### src/rtl/la_pkg.sv
// Shared constants for the logic-analyzer capture path: state encoding,
// default sample-RAM address width and sample width.
package la_pkg;
  localparam int LA_ADDR_W = 10;
  localparam int LA_SMP_W  = 8;

  localparam logic [4:0] ST_IDLE = 5'b00001;
  localparam logic [4:0] ST_PRE  = 5'b00010;
  localparam logic [4:0] ST_WAIT = 5'b00100;
  localparam logic [4:0] ST_POST = 5'b01000;
  localparam logic [4:0] ST_DONE = 5'b10000;
endpackage

### src/rtl/la_delay_line.sv
// Fixed-length sample delay that lines raw LA samples up with the
// trigger detector's output. STAGES=0 is a plain wire.
module la_delay_line
  import la_pkg::*;
#(
  parameter int STAGES = 2
) (
  input  logic                CLK,
  input  logic                RST,
  input  logic [LA_SMP_W-1:0] DIN,
  output logic [LA_SMP_W-1:0] DOUT
);

  generate
    if (STAGES == 0) begin : g_pass
      assign DOUT = DIN;
    end else begin : g_shift
      logic [LA_SMP_W-1:0] stg_p [STAGES];

      always_ff @(posedge CLK or negedge RST) begin
        if (!RST) begin
          for (int i = 0; i < STAGES; i++) stg_p[i] <= '0;
        end else begin
          stg_p[0] <= DIN;
          for (int i = 1; i < STAGES; i++) stg_p[i] <= stg_p[i-1];
        end
      end

      assign DOUT = stg_p[STAGES-1];
    end
  endgenerate

endmodule

### src/rtl/la_capture_ctrl.sv
// Capture controller: streams decimated samples into a circular RAM,
// guarantees PRE_CNT pre-trigger samples, then fills the rest after trigger.
module la_capture_ctrl
  import la_pkg::*;
#(
  parameter int ADDR_W   = LA_ADDR_W,
  parameter int TRIG_LAG = 2
) (
  input  logic                CLK,
  input  logic                RST,
  input  logic                EN,
  input  logic [LA_SMP_W-1:0] DATA_IN,
  input  logic                TRIG_IN,
  input  logic [ADDR_W-1:0]   PRE_CNT,
  input  logic [7:0]          SMP_DIV,
  output logic                WR_EN,
  output logic [ADDR_W-1:0]   WR_ADDR,
  output logic [LA_SMP_W-1:0] WR_DATA,
  output logic [ADDR_W-1:0]   TRIG_ADDR,
  output logic                BUSY,
  output logic                DONE
);

  localparam logic [ADDR_W:0] DEPTH = {1'b1, {ADDR_W{1'b0}}};
  localparam logic [ADDR_W:0] ONE   = (ADDR_W+1)'(1);

  logic [4:0]          state;
  logic [7:0]          div_cnt;
  logic [ADDR_W-1:0]   addr;
  logic [ADDR_W:0]     cnt;
  logic [ADDR_W:0]     cnt_inc;
  logic [ADDR_W:0]     pre_tgt;
  logic [ADDR_W:0]     post_tgt;
  logic                trig_pend;
  logic                active;
  logic                strobe;
  logic                trig_hit;
  logic [LA_SMP_W-1:0] smp_d;

  la_delay_line #(.STAGES(TRIG_LAG)) u_dly (
    .CLK  (CLK),
    .RST  (RST),
    .DIN  (DATA_IN),
    .DOUT (smp_d)
  );

  assign active   = (state == ST_PRE) || (state == ST_WAIT) || (state == ST_POST);
  assign strobe   = active && (div_cnt == SMP_DIV);
  assign trig_hit = strobe && (state == ST_WAIT) && (trig_pend || TRIG_IN);
  assign cnt_inc  = cnt + ONE;
  assign pre_tgt  = {1'b0, PRE_CNT};
  // Extra bit so PRE_CNT=0 yields a full-depth post target.
  assign post_tgt = DEPTH - pre_tgt;

  always_ff @(posedge CLK or negedge RST) begin
    if (!RST) begin
      div_cnt <= '0;
    end else if ((state == ST_IDLE) || (div_cnt == SMP_DIV)) begin
      div_cnt <= '0;
    end else begin
      div_cnt <= div_cnt + 8'd1;
    end
  end

  // A trigger between strobes is held so it binds to the next sample.
  always_ff @(posedge CLK or negedge RST) begin
    if (!RST) begin
      trig_pend <= 1'b0;
    end else if ((state == ST_IDLE) || (state == ST_PRE) || strobe) begin
      trig_pend <= 1'b0;
    end else if (TRIG_IN) begin
      trig_pend <= 1'b1;
    end
  end

  always_ff @(posedge CLK or negedge RST) begin
    if (!RST) begin
      state     <= ST_IDLE;
      addr      <= '0;
      cnt       <= '0;
      WR_EN     <= 1'b0;
      WR_ADDR   <= '0;
      WR_DATA   <= '0;
      TRIG_ADDR <= '0;
      BUSY      <= 1'b0;
      DONE      <= 1'b0;
    end else if (!EN) begin
      state <= ST_IDLE;
      WR_EN <= 1'b0;
      BUSY  <= 1'b0;
      DONE  <= 1'b0;
    end else begin
      WR_EN <= strobe;
      BUSY  <= active;
      DONE  <= (state == ST_DONE);
      if (strobe) begin
        WR_ADDR <= addr;
        WR_DATA <= smp_d;
        addr    <= addr + ADDR_W'(1);
      end
      case (state)
        ST_IDLE: begin
          addr  <= '0;
          cnt   <= '0;
          state <= (PRE_CNT == '0) ? ST_WAIT : ST_PRE;
        end
        ST_PRE: begin
          if (strobe) begin
            cnt <= cnt_inc;
            if (cnt_inc == pre_tgt) state <= ST_WAIT;
          end
        end
        ST_WAIT: begin
          if (trig_hit) begin
            TRIG_ADDR <= addr;
            cnt       <= ONE;
            state     <= (post_tgt == ONE) ? ST_DONE : ST_POST;
          end
        end
        ST_POST: begin
          if (strobe) begin
            cnt <= cnt_inc;
            if (cnt_inc == post_tgt) state <= ST_DONE;
          end
        end
        ST_DONE: begin
        end
        default: state <= ST_IDLE;
      endcase
    end
  end

endmodule

### config.mk
export PLATFORM = ihp-sg13g2
export DESIGN_NAME = la_capture_ctrl
export DESIGN_NICKNAME = d
export VERILOG_FILES = /design/src/rtl/la_pkg.sv /design/src/rtl/la_delay_line.sv /design/src/rtl/la_capture_ctrl.sv
export SDC_FILE = /design/constraint.sdc
export NUM_CORES = 1
export LEC_CHECK = 0
export ABC_CLOCK_PERIOD_IN_PS = 2500
export BUFFER_PORTS_ARGS = -buffer_cell sg13g2_buf_2
export CORE_MARGIN = 24
export CORE_UTILIZATION = 35
export CTS_CLUSTER_SIZE = 5
export DETAILED_ROUTE_END_ITERATION = 7
export SETUP_SLACK_MARGIN = 0.05
export SYNTH_ARGS = -nofsm -noshare
export SYNTH_HDL_FRONTEND = slang
export SYNTH_HIERARCHICAL = 1
export SYNTH_SLANG_ARGS = --single-unit
### constraint.sdc
create_clock -name CLK -period 2.5 [get_ports CLK]
set_input_delay 0.375 -clock CLK [delete_from_list [all_inputs] [get_ports CLK]]
set_output_delay 0.375 -clock CLK [all_outputs]
set_load 0.02 [all_outputs]
Word-level counts from Yosys, hierarchy flattened
Cells that the tools add are included.
{ "totals": {"regBits": 82, "output_inout_bits": 31, "elab_cells": 73} }
{ "classes": {"add_sub_neg": 4, "n_eq_ne": 17, "muxes": 20, "n_reduce_logical": 19} }
{ "op_table": {"columns": ["cell", "n"], "rows": [
  ["$mux 5", 7],
  ["$pmux 11 s3", 1],
  ["$pmux 5 s5", 1],
  ["$mux 11", 2],
  ["$mux 10", 2],
  ["$add 11x1->11 const B", 1],
  ["$eq 11x1->1 const B", 1],
  ["$eq 11x10->1", 1],
  ["$eq 11x11->1", 1],
  ["$sub 11x10->11 const A", 1],
  ["$add 10x1->10 const B", 1],
  ["$logic_not 10->1", 1],
  ["$ne 3x3->1 const B", 3],
  ["$add 8x1->8 const B", 1],
  ["$eq 8x8->1", 1],
  ["$mux 8", 1],
  ["$logic_or 1x1->1", 6],
  ["$ne 3x2->1 const B", 2],
  ["$reduce_and 6->1", 1],
  ["$eq 5x1->1 const B", 1],
  ["$eq 5x2->1 const B", 1],
  ["$eq 5x3->1 const B", 1],
  ["$eq 5x4->1 const B", 1],
  ["$eq 5x5->1 const B", 1],
  ["other kinds (11)", 20]
]} }

Logic depth before layout (Yosys ltp)
Gate-level depths: netlist (run 1).
{ "logic_depth": {"word_depth": 9, "ltp_mapped": 11} }

Hierarchy
Netlist (run 1), hierarchy kept.
{ "by_module_without_submodules": {"columns": ["mod", "instances", "cells_each", "area_per_inst_um2", "seq_area_each_um2"], "rows": [
  ["la_capture_ctrl", 1, 408, 6912.5, 3233.3],
  ["la_delay_line", 1, 24, 841.9, 783.8]
]} }

Worst setup path before layout (run 1)
No wires, ideal clock.
{ "synth_timing": {"path_type": "input -> register", "startpoint": "input PRE_CNT[0]", "endpoint": "register state[3]", "setup_time_ns": 0.122, "arrival_time_ns": 1.732, "t_required_ns": 2.378, "slack_ns": 0.646, "path_stages": 11, "path_buffers": 3, "path_cell_list": "buf_8 nor4_2 nand3b_1 buf_4 xnor2_1 nor4_2 nor3_1 o21ai_1 and2_1 buf_8 mux2_1"} }
{ "synth_via": {"elab_chain_len": 6, "word_cells_on_any_way": 11, "classes_between": "add/sub (1); eq/ne (5); mux (4); reduce/logical (1)"} }
{ "synth_rtl": {"columns": ["item", "line", "text"], "rows": [
  ["start: declaration", "la_capture_ctrl.sv:14", "input logic [ADDR_W-1:0] PRE_CNT,"],
  ["$sub 11x10->11", "la_capture_ctrl.sv:53", "assign post_tgt = DEPTH - pre_tgt;"],
  ["$eq 11x1->1", "la_capture_ctrl.sv:117", "state <= (post_tgt == ONE) ? ST_DONE : ST_POST;"],
  ["$mux 5", "la_capture_ctrl.sv:117", null],
  ["$mux 5", "la_capture_ctrl.sv:114", "if (trig_hit) begin"],
  ["$pmux 5 s5", "la_capture_ctrl.sv:101", "case (state)"],
  ["$mux 5", "la_capture_ctrl.sv:87", "end else if (!EN) begin"],
  ["end signal: assignment", "la_capture_ctrl.sv:105", "state <= (PRE_CNT == '0) ? ST_WAIT : ST_PRE;"],
  ["end signal: assignment", "la_capture_ctrl.sv:117", null],
  ["end: declaration", "la_capture_ctrl.sv:27", "logic [4:0] state;"]
]} }
Parallel ways exist; a longest one is shown, timed or not. The select of a mux whose other input is x is not followed.
A chain may end at the register's enable or synchronous reset.

Final worst setup path (run 1)
{ "layout_timing": {"startpoint": "register cnt[1]", "endpoint": "register state[3]"} }
{ "layout_via": {"elab_chain_len": 4, "word_cells_on_any_way": 6, "classes_between": "add/sub (1); eq/ne (4); reduce/logical (1)"} }
{ "layout_rtl": {"columns": ["item", "line", "text"], "rows": [
  ["start: declaration", "la_capture_ctrl.sv:30", "logic [ADDR_W:0] cnt;"],
  ["start signal: assignment", "la_capture_ctrl.sv:109", "cnt <= cnt_inc;"],
  ["start signal: assignment", "la_capture_ctrl.sv:122", "cnt <= cnt_inc;"],
  ["$add 11x1->11 *", "la_capture_ctrl.sv:50", "assign cnt_inc = cnt + ONE;"],
  ["$eq 11x11->1 or $eq 11x10->1 (tied branches)", "la_capture_ctrl.sv:123, la_capture_ctrl.sv:110", null],
  ["$ne 3x2->1 (no line)", null, null],
  ["$reduce_and 6->1 (no line) *", null, null]
]} }
Every way passes the cells marked *; elsewhere a longest branch is shown, timed or not.

==> summary.txt, run 1 <==
GRT
  • Initial antenna violation count: 0
  • Vias in the first global route: 3,385
  • Total global routing overflow: 0
  • All-layer global routing usage: 0.0502
  • Largest net degree at the start of global routing: 17
  • First-pass GRT wire length: 22,600 um

Finish
  • Post-route non-filler standard cell count: 512
  • Fraction of layout cells with a size suffix above 1: 0.162
  • Area Growth Syn to Fin: 15.4%
  • Antenna diode count: 0
  • Fin area: 8950 sq um
  • Net count, final: 530

Critical path
  • Arr. time, crit path: 2.03 ns
  • Worst-case reg-to-reg path depth: 9
  • Reg2reg start: cnt[1]$_DFFE_PN0P_
  • Worst Path Max Fanout: 8
  • Startpoint types: register
  • CP required: 2.67 ns
  • Crit path capture type: register
  • CP startpoint: cnt[1]$_DFFE_PN0P_
  • CP Class: reg2reg

Drt
  • First drt pass iteration count: 4
  • Total Wirelength: 14,100 um
  • DRC Markers: 0
  • Routed Metal4 length: 432 um
  • Vias per Instance: 6.24
  • Metal3 wire len: 6270 um
  • DRT Metal2 WL: 7430 um
  • DRT antenna net count: 0
  • Routed len/inst: 27.6 um
  • Vias: 3,196
  • Initial DRC Count: 187

Timing
  • Setup violators final: 0
  • Slew Viols, Final: 0
  • Rel. slew slack: 0.863
  • Post-route setup TNS: 0 ns
  • Fmax: 539 MHz
  • Fin crit share: 0.742
  • Final min period: 1.85 ns
  • Max-fanout violation count: 1
  • Final Hold Vio Count: 0
  • Worst Clk Skew: 0.00535 ns
  • RSZ-0062 raised after global routing: false
  • Slew of the pin with the lowest slew margin: 0.343 ns

Pwr
  • Total power: 3.88 mW
  • Net switching power: 0.808 mW
  • Gate power share: 0.131
  • Reg power frac: 0.507
  • P per Cell Area: 433 nW/um^2
  • VDD IR max: 0.00548 V
  • Clock power share: 0.362
  • P_leak: 829 nW
  • Pint: 3.07 mW
  • Sw Share: 0.208

Hold path
  • Hold_sp: DATA_IN[7]
  • Cells on Worst Hold Path: 1
  • Hold Crit Class: in2reg

CTS
  • Clock sink total: 82
  • H-tree depth: 4
  • CTS max path bufs: 2
  • CTS Buf Count: 17
  • Setup Fix Bufs, Post-CTS: 0
  • Number of gates resized after CTS: 0
  • CTS Root Cell: buf_8
  • Clk slew on worst S/H paths: 0.03 ns
  • CTS tree: done
  • CTS Hold Bufs: 0
  • Worst-skew pair later-pin latency: 0.29 ns

Place
  • Placed cell area: 8130 sq um
  • PortBufs: 60
  • GP Congestion: 0.515
  • Hpwl dp: 10,900 um
  • DP Cell Count: 481

Floorplanning
  • I/O Pins: 61
  • Core footprint: 21,400 sq um
  • Die ar.: 38,700 sq um
  • Die H: 197 um
  • Die span in x: 197 um
  • Initial Util: 0.363
  • Site row count: 38
  • Tap Cells: 0

Run status
  • Failing checks: max-fanout violations
  • Status: finished, violations left

Synthesis
  • Synth warnings: 4
  • Yosys cell types: 32
  • Synth Flop Type: dfrbpq_1
  • Sequential area share after synthesis: 0.518
  • Number of synthesized register bits: 82
  • Synthesized area: 7750 sq um
  • Syn Area/Cell: 18.0 sq um
  • Mapped Nets: 462
  • Syn Inst Count: 432

Flow run
  • Max cap viols: 0
worst paths after layout:
kind,end,slack [ns]
max,state[3]$_DFFE_PN0P_,0.65
max reg2reg,state[3]$_DFFE_PN0P_,0.65
min reg2reg,u_dly/DOUT[4]$_DFF_PN0_,0.19
min in group asynchronous,WR_ADDR[7]$_DFFE_PN0P_,0.31
min,u_dly/g_shift.stg_p[15]$_DFF_PN0_,0.17
max in group asynchronous,div_cnt[4]$_DFF_PN0_,1.48
logic make-up (layout without fill, tap and decap cells):
logic type / count (synthesis) / count (layout) / synth area share
buf+inv: 57 / 137 / 0.0620
flops: 82 / 82 / 0.518
mux: 35 / 35 / 0.0819
compound gates: 56 / 56 / 0.0718
xor+xnor: 37 / 37 / 0.0693
simple gates: 165 / 165 / 0.197
layout make-up:
class                           instances  area, sq um
Clock buffer                           17          749
Clock inverter                         14         76.2
Fill cell                            1283        12400
Inverter                               15         81.6
Multi-Input combinational cell        293         3260
Sequential cell                        82         4020
Timing Repair Buffer                   91          771
Yosys cell counts, types with 6 or more instances:
cell	n	area (sq um)
dfrbpq_1	82	4020
nor2_1	36	261
mux2_1	35	635
nand2_1	34	247
buf_1	33	240
o21ai_1	30	272
xor2_1	22	319
inv_1	15	81.6
xnor2_1	15	218
nand3_1	14	127
nand4_1	12	131
nor2b_1	12	109
nor3_1	12	109
a21oi_1	10	90.7
a22oi_1	9	97.6
nor4_1	8	87.1
and2_1	7	63.5
and4_1	6	87.1
layer usage:
metal / vias up / part of all wire / track usage
Metal5: - / 0 / 0
Metal1: 1691 / - / -
Metal2: 1432 / 0.53 / 0.122
Metal3: 73 / 0.44 / 0.0814
Metal4: 0 / 0.031 / 0.00182
per-stage QoR:
| stage | hold slack [ns] | worst slack (ns) | utilization |
|---|---|---|---|
| 2_1_floorplan | 0.184 | 0.646 | - |
| 3_3_place_gp | 0.184 | 0.517 | 0.380 |
| 3_5_place_dp | 0.184 | 0.451 | 0.380 |
| 4_1_cts | 0.153 | 0.652 | 0.419 |
| 5_1_grt | 0.144 | 0.465 | 0.419 |
| 6_report | 0.168 | 0.645 | 0.419 |
layout by cell type (no fill, tap or decap), drive strengths merged, types with 5 or more instances in the layout:
cell type	count
buf	108
dfrbpq	82
nor2	36
mux2	35
nand2	34
o21ai	30
inv	29
xor2	22
xnor2	15
nand3	14
nor3	13
nor2b	12
nand4	12
a21oi	11
nor4	11
a22oi	9
and2	7
and4	6
nand2b	5
and3	5
registers in the layout, summed over array words and instances, names as in the netlist:
name and cells:
trig_pend 1, TRIG_ADDR 10, cnt 11, BUSY 1, u_dly/DOUT 8, u_dly/g_shift.stg_p 8, WR_ADDR 10, WR_EN 1
DONE 1, WR_DATA 8, div_cnt 8, addr 10, state 5
power groups by stage:
stage / sequential, mW / combinational, mW / clock, mW
floorplan: 1.96 / 0.421 / 0
global placement: 1.98 / 0.494 / 0
detailed placement: 1.98 / 0.507 / 0
CTS: 1.96 / 0.510 / 1.43
global route: 1.98 / 0.572 / 1.48
finish: 1.97 / 0.509 / 1.40
critical path, cell delays in order (launching register included):
cell and delay (ns):
dfrbpq_1 0.21, buf_1 0.18, nand4_1 0.18, nor2_1 0.23, o21ai_1 0.09, a221oi_1 0.17
nand4_1 0.17, o21ai_1 0.15, and2_1 0.18, mux2_1 0.18
No activity file was read; power rests on OpenSTA's default activity.
==> inputs of run 2 (changes only) <==
--- a/config.mk
+++ b/config.mk
@@ -5,7 +5,7 @@
 export SDC_FILE = /design/constraint.sdc
 export NUM_CORES = 1
 export LEC_CHECK = 0
-export ABC_CLOCK_PERIOD_IN_PS = 2500
+export ABC_CLOCK_PERIOD_IN_PS = 1550
 export BUFFER_PORTS_ARGS = -buffer_cell sg13g2_buf_2
 export CORE_MARGIN = 24
 export CORE_UTILIZATION = 35
==> constraint.sdc (replaced) <==
create_clock -name CLK -period 1.55 [get_ports CLK]
set_input_delay 0.2325 -clock CLK [delete_from_list [all_inputs] [get_ports CLK]]
set_output_delay 0.2325 -clock CLK [all_outputs]
set_load 0.02 [all_outputs]
==> run 2 against run 1 <==
The flow finishes with violations (max-fanout violations, negative setup slack). Flip-flop and latch count stayed put. Critical path depth is 1 higher. Largest power group unchanged. Design area is 11% higher. Fmax is 18% higher. Worst setup slack worse by 0.66 ns. Via count is 10% higher. Utilization is 4.7 points higher. Total power is 68% higher. Sequential share of layout area is 4.4 points lower. First-iteration DRC count is 0.53% lower. Routed wire length is 5.3% higher. Clock power is 60% higher.
==> summary.txt, run 2 (synthesis gave the netlist of run 1 again) <==
Run status
  • Status: finished, violations left (unchanged)
  • Failing checks: max-fanout violations, negative setup slack (was max-fanout violations)

Drt
  • Total Wirelength: 14,900 um (was 14,100 um)
  • DRC Markers: 0 (unchanged)
  • Vias: 3,527 (was 3,196)
  • Vias per Instance: 5.73 (was 6.24)
  • DRT antenna net count: 0 (unchanged)
  • First drt pass iteration count: 4 (unchanged)
  • Routed len/inst: 24.1 um (was 27.6 um)
  • Initial DRC Count: 186 (was 187)

Critical path
  • CP required: 1.71 ns (was 2.67 ns)
  • Worst-case reg-to-reg path depth: 10 (was 9)
  • Reg2reg start: cnt[2]$_DFFE_PN0P_ (was cnt[1]$_DFFE_PN0P_)
  • Worst Path Max Fanout: 6 (was 8)
  • Arr. time, crit path: 1.73 ns (was 2.03 ns)
  • CP Class: reg2reg (unchanged)
  • R2r endpoint: state[2]$_DFFE_PN0P_ (was state[3]$_DFFE_PN0P_)
  • Startpoint types: register (unchanged)
  • Crit path capture type: register (unchanged)
  • CP startpoint: cnt[2]$_DFFE_PN0P_ (was cnt[1]$_DFFE_PN0P_)
  • Worst reg2reg setup slack: -0.02 ns (was 0.65 ns)

Pwr
  • P per Cell Area: 654 nW/um^2 (was 433 nW/um^2)
  • Total power: 6.51 mW (was 3.88 mW)
  • VDD IR max: 0.0110 V (was 0.00548 V)
  • Sw Share: 0.210 (was 0.208)
  • P_leak: 779 nW (was 829 nW)
  • Reg power frac: 0.486 (was 0.507)
  • Net switching power: 1.37 mW (was 0.808 mW)
  • Clock power share: 0.345 (was 0.362)
  • Gate power share: 0.169 (was 0.131)
  • Pint: 5.14 mW (was 3.07 mW)

Floorplanning
  • Site row count: 38 (unchanged)
  • Tap Cells: 0 (unchanged)
  • Core footprint: 21,400 sq um (unchanged)
  • Die H: 197 um (unchanged)
  • Die span in x: 197 um (unchanged)
  • I/O Pins: 61 (unchanged)
  • Initial Util: 0.363 (unchanged)
  • Die ar.: 38,700 sq um (unchanged)

GRT
  • All-layer global routing usage: 0.0526 (was 0.0502)
  • First-pass GRT wire length: 23,500 um (was 22,600 um)
  • Total global routing overflow: 0 (unchanged)
  • Vias in the first global route: 3,631 (was 3,385)
  • Initial antenna violation count: 0 (unchanged)
  • Largest net degree at the start of global routing: 17 (unchanged)

CTS
  • CTS Buf Count: 17 (unchanged)
  • Clk slew on worst S/H paths: 0.03 ns (about the same)
  • CTS tree: done (unchanged)
  • H-tree depth: 4 (unchanged)
  • CTS Root Cell: buf_8 (unchanged)
  • Worst-skew pair later-pin latency: 0.29 ns (about the same)
  • Clock sink total: 82 (unchanged)
  • CTS max path bufs: 2 (unchanged)

Finish
  • Most flop-heavy register: cnt (unchanged)
  • Commonest cells after routing, fill and taps aside: buf_1 (113), buf_2 (75), dfrbpq_1 (74), mux2_1 (35), nor2_1 (32) (was dfrbpq_1 (82), buf_2 (61), nor2_1 (36), mux2_1 (35), nand2_1 (34))
  • Commonest non-fill, non-tap cell in the layout: buf_1 (was dfrbpq_1)
  • Fin area: 9950 sq um (was 8950 sq um)
  • Net count, final: 634 (was 530)
  • Area Growth Syn to Fin: 28.4% (was 15.4%)
  • Number of flip-flops in the largest register: 11 (unchanged)
  • Fill cell count: 1,247 (was 1,283)
  • Final core utilization: 0.466 (was 0.419)
  • Fraction of layout cells with a size suffix above 1: 0.213 (was 0.162)
  • Antenna diode count: 0 (unchanged)
  • Post-route non-filler standard cell count: 616 (was 512)

Hold path
  • Hold_sp: DATA_IN[2] (was DATA_IN[7])
  • Cells on Worst Hold Path: 1 (unchanged)
  • Hold Crit Class: in2reg (unchanged)
  • Worst Hold Path EP: u_dly/g_shift.stg_p[10]$_DFF_PN0_ (was u_dly/g_shift.stg_p[15]$_DFF_PN0_)

Place
  • Placed cell area: 8760 sq um (was 8130 sq um)
  • Hpwl dp: 11,600 um (was 10,900 um)
  • DP Cell Count: 560 (was 481)
  • Placement Setup Slack: -0.152 ns (was 0.451 ns)
  • PortBufs: 60 (unchanged)
  • GP Congestion: 0.509 (was 0.515)

Timing
  • Worst Clk Skew: 0.00998 ns (was 0.00535 ns)
  • Final hold slack: 0.0292 ns (was 0.168 ns)
  • Worst setup margin: -0.0193 ns (was 0.645 ns)
  • Final Hold Vio Count: 0 (unchanged)
  • Slew Viols, Final: 0 (unchanged)
  • Setup violators final: 2 (was 0)
  • Max-fanout violation count: 1 (unchanged)
  • Slew of the pin with the lowest slew margin: 0.282 ns (was 0.343 ns)
  • RSZ-0062 raised after global routing: true (was false)
  • Final min period: 1.57 ns (was 1.85 ns)
  • Rel. slew slack: 0.888 (was 0.863)
  • Fin crit share: 1.01 (was 0.742)
  • Fmax: 637 MHz (was 539 MHz)
  • Post-route setup TNS: -0.0221 ns (was 0 ns)

Flow run
  • Max cap viols: 0 (unchanged)
[run 2: changes by cell type in the layout (fill, tap and decap cells not counted), moves of 6 or more]
cell,previous run,this run
buf_1,30,113
nand2_1,34,27
buf_2,61,75
nor4_2,3,9
nand2_2,0,7
nor4_1,8,2
dfrbpq_1,82,74
dfrbpq_2,0,8
[run 2: power groups by stage]
stage	combinational, mW	clock (mW)	sequential (mW)
6_report	1.10	2.24	3.16
5_1_grt	1.22	2.37	3.18
4_1_cts	1.02	2.29	3.16
3_5_place_dp	0.964	0	3.18
3_3_place_gp	0.933	0	3.18
2_1_floorplan	0.681	0	3.15
[run 2: layout make-up]
cell class	instances	area [sq um]	share of cell area
Inverter	15	81.6	0.00820
Multi-Input combinational cell	293	3370	0.339
Clock buffer	17	749	0.0753
Timing Repair Buffer	195	1640	0.165
Sequential cell	82	4030	0.405
Clock inverter	14	76.2	0.00766
[run 2: how the worst max path moves through the flow]
stage                           endpoint  slack, ns  cells past startpoint
CTS                 state[0]$_DFFE_PN1P_      -0.02                     10
global route        state[0]$_DFFE_PN1P_      -0.15                     10
finish              state[2]$_DFFE_PN0P_      -0.02                     10
detailed placement  state[2]$_DFFE_PN0P_      -0.15                     11
global placement    state[3]$_DFFE_PN0P_      -0.15                     10
floorplan           state[3]$_DFFE_PN0P_      -0.09                     10
[run 2: repair_timing]
action / 4_1_cts / 5_1_grt
hold buffers: 0 / 2
setup endpoints to repair: 27 / 37
gates resized for setup: 12 / 24
pin swaps: 11 / 31
setup buffers: 19 / 10
endpoints found under the hold margin: 0 / 2
[run 2: per-layer routing]
metal   vias to the layer above  GRT usage  wire [um]
Metal3                       86     0.0802       6330
Metal4                        0    0.00159        418
Metal5                        -          0          0
Metal1                     1901          -          -
Metal2                     1540      0.135       8120
[run 2: critical path, cell delays in order (launching register included)]
cell and delay (ns):
dfrbpq_2 0.21, nand4_1 0.11, buf_2 0.11, nor3_2 0.19, mux2_1 0.17, a22oi_1 0.12
nor4_2 0.13, buf_2 0.11, a21o_1 0.11, nand3_1 0.09, a22oi_1 0.09
==> inputs of run 3 (changes only) <==
--- a/config.mk
+++ b/config.mk
@@ -7,7 +7,6 @@
 export LEC_CHECK = 0
 export ABC_CLOCK_PERIOD_IN_PS = 1550
 export BUFFER_PORTS_ARGS = -buffer_cell sg13g2_buf_2
-export CORE_MARGIN = 24
 export CORE_UTILIZATION = 35
 export CTS_CLUSTER_SIZE = 5
 export DETAILED_ROUTE_END_ITERATION = 7
==> run 3 against run 2 <==
The run still ends with max-fanout violations, negative setup slack unresolved. Fmax up 0.78%. Flip-flop and latch count unchanged. Via count up 1.1%. Die area down 13%. Count of clock-buffer cells in the layout unchanged. Worst setup slack better by 0.012 ns. Design area down 1.8%. Sequential share of layout area up 0.78 points. Critical endpoint is now state[3]$_DFFE_PN0P_.
==> summary.txt, run 3 (synthesis gave the netlist of run 1 again) <==
Run status
  • Status: finished, violations left (unchanged)
  • Failing checks: max-fanout violations, negative setup slack (unchanged)

Place
  • DP Cell Count: 546 (was 560)
  • GP Congestion: 0.477 (was 0.509)
  • Placement Setup Slack: -0.257 ns (was -0.152 ns)
  • Hpwl dp: 11,600 um (about the same)
  • PortBufs: 60 (unchanged)

Finish
  • Number of flip-flops in the largest register: 11 (unchanged)
  • Fraction of layout cells with a size suffix above 1: 0.231 (was 0.213)
  • Post-route non-filler standard cell count: 589 (was 616)
  • Commonest non-fill, non-tap cell in the layout: buf_1 (unchanged)
  • Area Growth Syn to Fin: 26.1% (was 28.4%)
  • Most flop-heavy register: cnt (unchanged)
  • Commonest cells after routing, fill and taps aside: buf_1 (83), buf_2 (78), dfrbpq_1 (71), mux2_1 (35), nor2_1 (33) (was buf_1 (113), buf_2 (75), dfrbpq_1 (74), mux2_1 (35), nor2_1 (32))
  • Antenna diode count: 0 (unchanged)
  • Net count, final: 607 (was 634)

Critical path
  • Worst Setup EP: state[3]$_DFFE_PN0P_ (was state[2]$_DFFE_PN0P_)
  • Worst-case reg-to-reg path depth: 10 (unchanged)
  • CP startpoint: cnt[6]$_DFFE_PN0P_ (was cnt[2]$_DFFE_PN0P_)
  • Worst Path Max Fanout: 6 (unchanged)
  • CP cell instances: nand4_1, buf_2, nor2_2, buf_1, or3_1, a221oi_1, nand4_1, o21ai_1, and2_2, mux2_1 (was nand4_1, buf_2, nor3_2, mux2_1, a22oi_1, nor4_2, buf_2, a21o_1, nand3_1, a22oi_1)
  • Arr. time, crit path: 1.74 ns (was 1.73 ns)
  • CP Class: reg2reg (unchanged)
  • Startpoint types: register (unchanged)
  • Worst reg2reg setup slack: -0.007 ns (was -0.02 ns)
  • Slowest stage delay, CP: 0.21 ns (about the same)
  • Most frequent CP cell: nand4_1
  • CP required: 1.73 ns (was 1.71 ns)
  • Reg2reg start: cnt[6]$_DFFE_PN0P_ (was cnt[2]$_DFFE_PN0P_)
  • Crit path capture type: register (unchanged)
  • Critical path's slowest cell: dfrbpq_2 (unchanged)
  • R2r endpoint: state[3]$_DFFE_PN0P_ (was state[2]$_DFFE_PN0P_)

Drt
  • DRT Metal2 WL: 8380 um (was 8120 um)
  • Initial DRC Count: 222 (was 186)
  • Total Wirelength: 15,000 um (was 14,900 um)
  • Routed Metal4 length: 572 um (was 418 um)
  • DRC Markers: 0 (unchanged)
  • Vias per Instance: 6.06 (was 5.73)
  • Vias: 3,567 (was 3,527)
  • Top Layer Used: Metal4 (unchanged)
  • First drt pass iteration count: 4 (unchanged)
  • Metal3 wire len: 6020 um (was 6330 um)
  • DRT antenna net count: 0 (unchanged)
  • Routed len/inst: 25.4 um (was 24.1 um)

GRT
  • Total global routing overflow: 0 (unchanged)
  • Largest net degree at the start of global routing: 17 (unchanged)
  • First-pass GRT wire length: 23,400 um (was 23,500 um)
  • Vias in the first global route: 3,563 (was 3,631)
  • All-layer global routing usage: 0.0600 (was 0.0526)
  • Initial antenna violation count: 0 (unchanged)

Floorplanning
  • Die H: 184 um (was 197 um)
  • Die ar.: 33,800 sq um (was 38,700 sq um)
  • Initial Util: 0.355 (was 0.363)
  • Site row count: 39 (was 38)
  • Core footprint: 21,900 sq um (was 21,400 sq um)
  • Die span in x: 184 um (was 197 um)
  • Tap Cells: 0 (unchanged)
  • I/O Pins: 61 (unchanged)

Timing
  • Setup violators final: 1 (was 2)
  • Final Hold Vio Count: 0 (unchanged)
  • Slew of the pin with the lowest slew margin: 0.280 ns (was 0.282 ns)
  • Worst setup margin: -0.00709 ns (was -0.0193 ns)
  • Rel. slew slack: 0.888 (about the same)
  • Slew Viols, Final: 0 (unchanged)
  • Fin crit share: 1.00 (was 1.01)
  • Max-fanout violation count: 1 (unchanged)
  • Worst Clk Skew: 0.0168 ns (was 0.00998 ns)
  • Fmax: 642 MHz (was 637 MHz)
  • Final min period: 1.56 ns (was 1.57 ns)
  • RSZ-0062 raised after global routing: true (unchanged)

Pwr
  • VDD IR max: 0.00619 V (was 0.0110 V)
  • P per Cell Area: 673 nW/um^2 (was 654 nW/um^2)
  • Clock power share: 0.345 (about the same)
  • Gate power share: 0.176 (was 0.169)
  • Total power: 6.58 mW (was 6.51 mW)
  • Sw Share: 0.214 (was 0.210)
  • P_leak: 819 nW (was 779 nW)
  • Pint: 5.17 mW (was 5.14 mW)
  • Net switching power: 1.41 mW (was 1.37 mW)
  • Reg power frac: 0.479 (was 0.486)

CTS
  • CTS Hold Bufs: 0 (unchanged)
  • CTS max path bufs: 2 (unchanged)
  • H-tree depth: 4 (unchanged)
  • CTS Root Cell: buf_8 (unchanged)
  • Clock sink total: 82 (unchanged)
  • CTS tree: done (unchanged)
  • Worst-skew pair later-pin latency: 0.30 ns (was 0.29 ns)
  • Clk slew on worst S/H paths: 0.03 ns (about the same)
  • CTS Buf Count: 17 (unchanged)

Hold path
  • Hold Crit Class: in2reg (unchanged)

Flow run
  • Max cap viols: 0 (unchanged)
run 3: cell types whose count changed in the layout (fill, tap and decap cells not counted), sizes merged:
| cell | previous run | this run |
|---|---|---|
| dlygate4sd3 | 2 | 0 |
| buf | 210 | 185 |
run 3: power by group through the flow:
stage / clock network (mW) / registers (mW) / logic (mW)
after CTS: 2.31 / 3.15 / 0.999
after global placement: 0 / 3.17 / 0.933
after global routing: 2.39 / 3.17 / 1.26
after detailed placement: 0 / 3.17 / 0.962
after floorplan: 0 / 3.15 / 0.681
final: 2.27 / 3.15 / 1.16
run 3: critical path: cells and delay by family, from the launching register on:
| family | cells | cell delay, ns |
|---|---|---|
| AOI/OAI and AO/OA | 2 | 0.32 |
| buffers and inverters | 2 | 0.16 |
| DFF | 1 | 0.21 |
| muxes | 1 | 0.16 |
| and+or+nand+nor | 5 | 0.59 |
run 3: worst min-delay path by stage:
stage,start,end,slack (ns),cells past startpoint
5_1_grt,DATA_IN[6],u_dly/g_shift.stg_p[14]$_DFF_PN0_,0.001,1
2_1_floorplan,u_dly/g_shift.stg_p[8]$_DFF_PN0_,u_dly/DOUT[0]$_DFF_PN0_,0.18,0
4_1_cts,DATA_IN[6],u_dly/g_shift.stg_p[14]$_DFF_PN0_,0.008,1
3_3_place_gp,u_dly/g_shift.stg_p[15]$_DFF_PN0_,u_dly/DOUT[7]$_DFF_PN0_,0.18,0
3_5_place_dp,u_dly/g_shift.stg_p[8]$_DFF_PN0_,u_dly/DOUT[0]$_DFF_PN0_,0.18,0
6_report,DATA_IN[6],u_dly/g_shift.stg_p[14]$_DFF_PN0_,0.03,1
run 3: layer usage:
metal / vias up / GRT usage
Metal5: - / 0
Metal4: 0 / 0.00266
Metal3: 110 / 0.0873
Metal2: 1615 / 0.158
Metal1: 1842 / -
run 3: cell type report:
| cell class | count | area (sq um) |
|---|---|---|
| fill | 1298 | 12100 |
| sequential | 82 | 4040 |
| multi-input combinational | 293 | 3360 |
| timing repair buffer | 168 | 1480 |
| clock buffer | 17 | 749 |
| inverter | 15 | 81.6 |
| clock inverter | 14 | 76.2 |
run 3: per-stage QoR:
stage | util | hold WS [ns] | area (sq um) | setup TNS (ns)
3_5_place_dp | 0.396 | 0.184 | 8660 | -4.07
3_3_place_gp | 0.396 | 0.184 | 8660 | -2.81
2_1_floorplan | - | 0.184 | 7790 | -0.118
4_1_cts | 0.439 | 0.00768 | 9600 | 0
5_1_grt | 0.447 | 0.00110 | 9780 | -0.482
6_report | 0.447 | 0.0288 | 9780 | -0.00709
run 3: repair_timing:
item                                    in CTS  in global routing
setup buffers                                6                  6
endpoints found under the setup margin      28                 36
pin swaps                                   10                 22
gates resized for setup                     19                 23
